**config.mk**
```make
export PLATFORM = ihp-sg13g2
export DESIGN_NAME = tx_arbiter
export DESIGN_NICKNAME = d
export VERILOG_FILES = /design/src/rtl/uart_pkg.sv /design/src/rtl/rr_pick.sv /design/src/rtl/tx_arbiter.sv
export SDC_FILE = /design/constraint.sdc
export NUM_CORES = 1
export LEC_CHECK = 0
export ABC_AREA = 1
export BUFFER_PORTS_ARGS = -buffer_cell sg13g2_buf_2
export CORE_MARGIN = 20
export CORE_UTILIZATION = 51
export CTS_CLUSTER_SIZE = 4
export DETAILED_ROUTE_END_ITERATION = 10
export PLACE_DENSITY = 0.81
export SLEW_MARGIN = 10
export SYNTH_ARGS = -nofsm -noshare
export SYNTH_HDL_FRONTEND = slang
export SYNTH_HIERARCHICAL = 1
export SYNTH_SLANG_ARGS = --single-unit
```
**constraint.sdc**
```tcl
create_clock -name clk -period 1.9 [get_ports clk]
set_input_delay 0.19 -clock clk [delete_from_list [all_inputs] [get_ports clk]]
set_output_delay 0.19 -clock clk [all_outputs]
set_load 0.005 [all_outputs]
```
**src/rtl/uart_pkg.sv**
```systemverilog
// uart_pkg: shared UART types, widths and a small index helper
package uart_pkg;
  localparam int DW_DEF = 8;
  localparam int CNT_W = 16;
  typedef enum logic [1:0] {
    IDLE  = 2'd0,
    LOAD  = 2'd1,
    BLANK = 2'd2,
    WAIT  = 2'd3
  } state_t;
  function automatic int wrap_add(input int a, input int b, input int n);
    return (a + b) % n;
  endfunction
endpackage

```
**src/rtl/rr_pick.sv**
```systemverilog
// rr_pick: rotating-priority selector, first eligible index at or after ptr
module rr_pick import uart_pkg::*; #(
  parameter int NREQ = 4,
  parameter int PW = 2
) (
  input  logic [NREQ-1:0] eligible,
  input  logic [PW-1:0]   ptr,
  output logic            found,
  output logic [PW-1:0]   index
);
  // scanning from the far end lets the closest-to-ptr hit overwrite the rest
  always_comb begin
    found = 1'b0;
    index = '0;
    for (int k = NREQ - 1; k >= 0; k--) begin
      if (eligible[PW'(wrap_add(int'(ptr), k, NREQ))]) begin
        found = 1'b1;
        index = PW'(wrap_add(int'(ptr), k, NREQ));
      end
    end
  end
endmodule

```
**src/rtl/tx_arbiter.sv**
```systemverilog
// tx_arbiter: round-robin byte scheduler in front of the UART transmit engine,
// with per-requester lock to keep multi-byte messages contiguous
module tx_arbiter import uart_pkg::*; #(
  parameter int NREQ = 4,
  parameter int DW = DW_DEF
) (
  input  logic                     clk,
  input  logic                     rst,
  input  logic [NREQ-1:0]          req,
  input  logic [NREQ*DW-1:0]       wdata,
  input  logic [NREQ-1:0]          lock,
  output logic [NREQ-1:0]          ack,
  input  logic                     tx_ready,
  output logic                     load,
  output logic [DW-1:0]            tx_data,
  output logic [$clog2(NREQ)-1:0]  owner,
  output logic                     busy,
  output logic [CNT_W-1:0]         sent_cnt
);
  localparam int PW = $clog2(NREQ);
  state_t state, state_n;
  logic own_vld, found, grant;
  logic [PW-1:0] ptr, g;
  logic [NREQ-1:0] eligible;
  rr_pick #(.NREQ(NREQ), .PW(PW)) u_pick (
    .eligible(eligible),
    .ptr(ptr),
    .found(found),
    .index(g)
  );
  always_comb begin
    eligible = (own_vld && lock[owner]) ? (req & (NREQ'(1) << owner)) : req;
    grant = state == IDLE && tx_ready && found;
    state_n = grant ? LOAD :
              state == LOAD ? BLANK :
              state == BLANK ? WAIT :
              (state == WAIT && tx_ready) ? IDLE : state;
  end
  always_ff @(posedge clk or posedge rst) begin
    if (rst) begin
      state <= IDLE;
      load <= 1'b0;
      ack <= '0;
      tx_data <= '0;
      owner <= '0;
      own_vld <= 1'b0;
      ptr <= '0;
      busy <= 1'b0;
      sent_cnt <= '0;
    end else begin
      state <= state_n;
      load <= grant;
      ack <= grant ? (NREQ'(1) << g) : '0;
      busy <= state_n != IDLE;
      if (grant) begin
        tx_data <= wdata[g*DW +: DW];
        owner <= g;
        own_vld <= lock[g];
        ptr <= (g == PW'(NREQ - 1)) ? '0 : g + 1'b1;
        sent_cnt <= sent_cnt + 1'b1;
      end else if (state == IDLE && !lock[owner]) begin
        own_vld <= 1'b0;
      end
    end
  end
endmodule

```
==> run_results.csv, run 1 <==
group,metric,value,unit
global_routing,grt_first_pass_wirelength,11.88,mm
hold_path,hp-class,"primary input to flop",
timing,setup_viol,0,
timing,drv_fanout,0,
setup_path,slowest_stage,"dfrbpq_2",
synth,synth_compound_area_share,5.620,%
cts,cts_inserted_buffers,9,
setup_path,reg2reg_to,"tx_data[6]",
synth,synth.distinct_cells,23,
power,ir_drop,0.004853,V
setup_path,cp_data_arrival_time,1940,ps
floorplan,initial_core_util,54.18,%
timing,worst_slew_pin_slew,225.3,ps
place,dpl-instance-area,0.004400,mm^2
setup_path,crit_type,"flop to flop",
synth,synth_fp_nets,270,
setup_path,crit_fanout,8,
timing,period_share,96.78,%
floorplan,rows,21,
place,dp_hpwl,6.251,mm
route,wirelength,7.884,mm
global_routing,grt_max_degree,9,
route,final_antenna_net_count,0,
timing,hold_viol_final,0,
power,p_leak,0.1547,uW
synth,synth_area_per_cell,15.91,um^2
synth,syn_area,0.003612,mm^2
final_layout,fillers,297,
route,viasPerCell,5.447,
cts,clock_sink_count,37,
status,run_status,"finished clean",
floorplan,core_area,0.006668,mm^2
setup_path,r2r_start,"owner[1]",
timing,skew,3.829,ps
timing,rsz0062_at_grt,"true",
setup_path,cp.required,2000,ps
setup_path,cp-start-kind,"flop",
final_layout,antennaDiodeCount,0,
floorplan,die-height,124.2,um
cts,path_clk_slew,40,ps
setup_path,r2r_slack,60,ps
setup_path,crit_top_cell,"nand2_2",
run,maxCapViolations,0,
route,dr.first_iter.drc_count,81,
floorplan,die-area,0.01542,mm^2
global_routing,grt_overflow,0,
hold_path,whs_endpoint,"tx_data[6]",
hold_path,whs_path_depth,4,
route,drc_errors,0,
cts,clock_path_buffers,2,
synth,yosys_register_bits,37,
route,dr_wl_metal4,165,um
setup_path,crit_chain,"inv_4, nand2_2, o21ai_1, nor3_2, nor2b_2, a21oi_2, nor2_2, nor2_2, nor2_2, inv_2, nand2_2, nand2_2, nand2_2, buf_2, nor2b_2, buf_8, a22oi_1, nand3_1, mux2_1",
final_layout,fin_cells,338,
global_routing,grt_antenna_before_repair,0,
final_layout,fin_area,0.004777,mm^2
synth,synthFlopType,"dfrbpq_1",
final_layout,layout.nets,380,
cts,htreeDepth,3,
timing,slew_violations,0,
setup_path,rr_worst_depth,19,
final_layout,multi_input_area,0.001687,mm^2
power,p_per_area,708.7,mW/mm^2
synth,synth_comb_area_leader,"simple AND/OR/NAND/NOR gates",
place,dpl.cell_count,313,
global_routing,track_usage,7.002,%
floorplan,io_pins,75,
route,wl_metal2,4.020,mm
cts,ctsHoldBuffers,0,
timing,relSlewSlack,91.01,%
final_layout,final_layout_size_suffix_gt1_share,42.90,%
hold_path,hp-start,"wdata[30]",
route,routed-wl-metal3,3.695,mm
cts,clockRootBuffer,"buf_4",
timing,finalWorstSetupSlack,61.16,ps
synth,muxShareOfSynthArea,4.018,%
global_routing,grt_pass1_vias,1842,
final_layout,area_delta_synth_final,32.25,%
cts,cts_tree,"built",
final_layout,seqCellArea,0.001816,mm^2
timing,finalSetupTns,0,ps
route,firstDrtPassIters,4,
floorplan,nWellTaps,0,
place,dpl_worst_slack,-29.83,ps
cts,clk_latency,220,ps
timing,min_period,1839,ps
route,wl_per_cell,23.33,um
synth,yosys.area_share.simple,27.88,%
place,port_buffers,74,
setup_path,slowest_delay,210,ps
synth,synth-seq-area-share,50.18,%
timing,worst_hold_slack,248.3,ps
setup_path,end_kind,"flop",
route,route.top_layer_used,"Metal5",
timing,max_freq,543.8,MHz
floorplan,die_w,124.2,um
synth,syn-instance-count,227,
place,place.gp.congestion,0.6151,
route,via_count,1841,
synth,synth_warnings,4,
synth,yosys.area_share.xor_xnor,6.429,%
## what timing repair did
item,in CTS,in global routing
endpoints found under the setup margin,18,34
pin swaps,1,18
resized for setup,5,30
setup buffers,1,12
## cell usage in the layout (no fill, tap or decap), types with 3 or more instances in the layout
| master | instances |
|---|---|
| buf_4 | 9 |
| dfrbpq_1 | 35 |
| nor2b_1 | 3 |
| xnor2_1 | 9 |
| nor2_2 | 9 |
| nand4_1 | 9 |
| a21oi_1 | 5 |
| buf_8 | 5 |
| inv_1 | 20 |
| nor2b_2 | 4 |
| inv_2 | 7 |
| o21ai_1 | 5 |
| nand2_1 | 38 |
| nand2b_1 | 5 |
| nand2_2 | 20 |
| mux2_1 | 8 |
| nor3_1 | 3 |
| a21oi_2 | 5 |
| buf_1 | 20 |
| buf_2 | 77 |
| nor3_2 | 5 |
| nor2_1 | 13 |
| xor2_1 | 7 |
| a22oi_1 | 5 |
| nand3_1 | 7 |
## registers in the layout, indices dropped and copies added, names as in the netlist
name      cells
busy          1
ack           4
tx_data       8
sent_cnt     16
own_vld       1
owner         2
load          1
state         2
ptr           2
## worst max-delay path, delay by kind of cell, from the launching register on
| kind | cells | cell delay (ps) |
|---|---|---|
| and+or+nand+nor | 11 | 790 |
| AOI/OAI and AO/OA | 3 | 330 |
| DFF | 1 | 210 |
| buffers and inverters | 4 | 270 |
| muxes | 1 | 120 |
## cell families after synthesis
group / after synthesis
buffers and inverters: 29
and+or+nand+nor: 116
muxes: 8
DFF: 37
xor gates and xnor gates: 16
AOI/OAI and AO/OA: 21
## per-layer routing
metal	track usage [%]	up-vias
Metal1	-	986
Metal5	0	-
Metal3	11.99	34
Metal4	0	2
Metal2	16.55	819
## synth_stat cells (2+ instances only)
master | instances | area share [%]
nor2_1 | 18 | 3.6
nand3_1 | 7 | 1.8
buf_1 | 2 | 0.40
nor3_1 | 4 | 1.0
nand2_2 | 11 | 3.3
nand2_1 | 47 | 9.4
inv_2 | 3 | 0.60
o21ai_1 | 5 | 1.3
nor2b_1 | 7 | 1.8
a22oi_1 | 5 | 1.5
nand4_1 | 9 | 2.7
xnor2_1 | 9 | 3.6
dfrbpq_1 | 37 | 50
a21oi_1 | 10 | 2.5
inv_1 | 22 | 3.3
nor3_2 | 4 | 1.8
xor2_1 | 7 | 2.8
nand2b_1 | 5 | 1.3
nor2_2 | 4 | 1.2
mux2_1 | 8 | 4.0
## per-stage QoR
step,utilization [%],power (uW)
after floorplan,-,2310
after global placement,65.99,2819
after detailed placement,65.99,2844
after CTS,68.71,3232
after global routing,71.65,3589
final,71.65,3386
## area by class of cell
type                            count  share of cell area (%)
Clock buffer                        9                   2.735
Inverter                           26                   3.456
Timing Repair Buffer              102                   20.13
Multi-Input combinational cell    161                   35.32
Clock inverter                      3                  0.3418
Sequential cell                    37                   38.02
## how the worst max path moves through the flow
| stage | startpoint | to | slack [ps] |
|---|---|---|---|
| after floorplan | owner[1] | sent_cnt[15] | 150 |
| after global placement | owner[1] | ack[0] | -20 |
| after detailed placement | owner[1] | tx_data[3] | -30 |
| after CTS | owner[1] | tx_data[3] | 6 |
| after global routing | owner[0] | tx_data[6] | -60 |
| final | owner[1] | tx_data[6] | 60 |
## report_power, final
group | total, uW | internal, uW | switching [uW]
logic | 1510 | 765 | 746
clock network | 348 | 178 | 170
registers | 1530 | 1390 | 137
Power figures use the tool's default switching activity.
==> run 2, diff against run 1 <==
--- a/config.mk
+++ b/config.mk
@@ -7,7 +7,6 @@
 export LEC_CHECK = 0
 export ABC_AREA = 1
 export BUFFER_PORTS_ARGS = -buffer_cell sg13g2_buf_2
-export CORE_MARGIN = 20
 export CORE_UTILIZATION = 51
 export CTS_CLUSTER_SIZE = 4
 export DETAILED_ROUTE_END_ITERATION = 10
==> run 2 against run 1 <==
Effect of this change:
- the flow now finishes with violations (setup timing)
- cell area is 2.6% higher
- non-clock buffer count increased by 19
- sequential power barely moved
- register-to-register slack worse by 60 ps
- routed wire length up 4.6%
- first-iteration DRC count is 48% higher
- combinational power up 14%
- utilization rose by 2.3 points
- cell count increased by 5.6%
- sequential share of layout area decreased by 0.96 points
- hold slack got worse by 4.8 ps
- largest cell class unchanged
- largest power group is now combinational cells
==> run_results.csv, run 2 (synthesis results as in run 1) <==
group,metric,value,unit
status,run_status,"finished with violations",
status,failed_checks,"setup timing",
global_routing,grt_antenna_before_repair,0,
floorplan,die-height,119.2,um
place,dpl-instance-area,0.004404,mm^2
timing,period_share,100.1,%
setup_path,end_kind,"flop",
setup_path,crit_type,"flop to flop",
setup_path,cp-endpoint,"own_vld",
cts,path_clk_slew,40,ps
power,seqPwrFrac,42.2,%
timing,skew,4.993,ps
final_layout,top_register,"sent_cnt",
power,combPwrFrac,48.0,%
final_layout,fin_area,0.004901,mm^2
final_layout,final_common_cell,"buf_2",
timing,relSlewSlack,90.18,%
timing,rsz0062_at_grt,"true",
timing,drv_fanout,0,
timing,finalWorstSetupSlack,-2.101,ps
floorplan,initial_core_util,54.49,%
floorplan,nWellTaps,0,
timing,min_period,1902,ps
power,p_per_area,728.6,mW/mm^2
power,ir_drop,0.007327,V
setup_path,cp-start-kind,"flop",
setup_path,rr_worst_depth,23,
route,via_count,1948,
run,maxCapViolations,0,
setup_path,cp.required,2000,ps
timing,slew_violations,0,
floorplan,rows,21,
setup_path,cp_data_arrival_time,2000,ps
setup_path,r2r_slack,-2,ps
setup_path,r2r_start,"owner[1]",
floorplan,core_area,0.006630,mm^2
global_routing,track_usage,7.675,%
setup_path,crit_fanout,5,
timing,worst_slew_pin_slew,246.3,ps
setup_path,crit_start,"owner[1]",
timing,setup_viol,1,
cts,ctsHoldBuffers,0,
timing,finalSetupTns,-2.101,ps
cts,cts_inserted_buffers,9,
route,drc_errors,0,
route,wirelength,8.250,mm
final_layout,mostFrequentLayoutCells,"buf_2 (77), nand2_1 (40), buf_1 (39), dfrbpq_1 (35), inv_1 (22)",
power,switchingPower,1148,uW
timing,max_freq,525.7,MHz
global_routing,grt_max_degree,9,
place,dp_hpwl,6.106,mm
final_layout,area_delta_synth_final,35.66,%
final_layout,largestRegisters,"sent_cnt: 16 flops, tx_data: 8 flops, ack: 4 flops",
route,final_antenna_net_count,0,
route,wl_per_cell,23.11,um
floorplan,die-area,0.01420,mm^2
power,pwr-share-clk,9.8,%
route,dr.first_iter.drc_count,120,
cts,clock_path_buffers,2,
global_routing,grt_overflow,0,
route,firstDrtPassIters,4,
final_layout,largest_reg_flops,16,
cts,cts_tree,"built",
cts,clock_sink_count,37,
setup_path,reg2reg_to,"own_vld",
floorplan,die_w,119.2,um
final_layout,final_layout_size_suffix_gt1_share,39.50,%
global_routing,grt_first_pass_wirelength,12.05,mm
cts,htreeDepth,3,
global_routing,grt_pass1_vias,1912,
hold_path,hp-class,"primary input to async pin",
place,port_buffers,74,
route,viasPerCell,5.457,
cts,clk_latency,220,ps
floorplan,io_pins,75,
power,intPower,2423,uW
place,place.gp.congestion,0.6088,
power,p_leak,0.1451,uW
final_layout,antennaDiodeCount,0,
power,swShare,32.15,%
cts,clockRootBuffer,"buf_4",
final_layout,layout.nets,399,
timing,hold_viol_final,0,
final_layout,fillers,295,
==> run 2: metrics by stage <==
stage               total power (uW)  hold WS [ps]  worst slack [ps]  util (%)  std cells
floorplan                       2310         268.2             146.8         -        227
global placement                2799         268.7             23.25     66.42        315
detailed placement              2844         272.1            -69.96     66.42        315
CTS                             3248         242.7             1.725     69.62        330
global route                    3796         245.9            -145.3     73.92        357
finish                          3571         243.6            -2.101     73.92        357
==> run 2: power groups by stage <==
stage                     combinational, uW  clock (uW)  sequential (uW)
after global routing                   1880         389             1530
after floorplan                         814           0             1500
after CTS                              1400         356             1500
final                                  1720         350             1510
after detailed placement               1340           0             1500
after global placement                 1300           0             1500
==> run 2: how the worst min path moves through the flow <==
stage            startpoint            to  slack, ps
2_1_floorplan  sent_cnt[15]  sent_cnt[15]        270
3_3_place_gp   sent_cnt[15]  sent_cnt[15]        270
3_5_place_dp   sent_cnt[15]  sent_cnt[15]        270
4_1_cts                 rst    tx_data[3]        240
5_1_grt                 rst    tx_data[3]        250
6_report                rst    tx_data[3]        240
==> run 2: cell type report <==
cell class                 instances  area (um^2)  area share [%]
clock inverter                     3        16.33          0.3332
clock buffer                       9        130.6           2.666
inverter                          26        165.1           3.369
multi-input combinational        161         1682           34.32
timing repair buffer             121         1090           22.25
sequential                        37         1816           37.06
==> run 2: routing by layer <==
metal	routed length [um]	vias up	track usage, %
Metal2	4336	865	18.41
Metal5	0	-	0
Metal1	-	1029	-
Metal3	3663	54	12.91
Metal4	250	0	0
==> run 2: worst max-delay path, cell delays in order (launching register included) <==
cell and delay, ps:
dfrbpq_2 220, inv_4 50, nand2_2 40, o21ai_1 80, nor3_2 130, buf_1 90, buf_1 70, buf_1 60
buf_1 60, buf_1 60, buf_1 70, buf_1 70, buf_1 60, buf_1 70, buf_1 60, buf_1 70
buf_1 70, buf_1 70, buf_1 70, buf_1 70, buf_1 80, nand2b_1 70, nand3_1 50, nand2b_1 60
==> run 2: timing repair <==
item,4_1_cts,5_1_grt
setup buffers,3,28
endpoints found under the setup margin,17,29
pin swaps,2,21
endpoints found under the hold margin,0,0
resized for setup,10,25
cloned,0,0
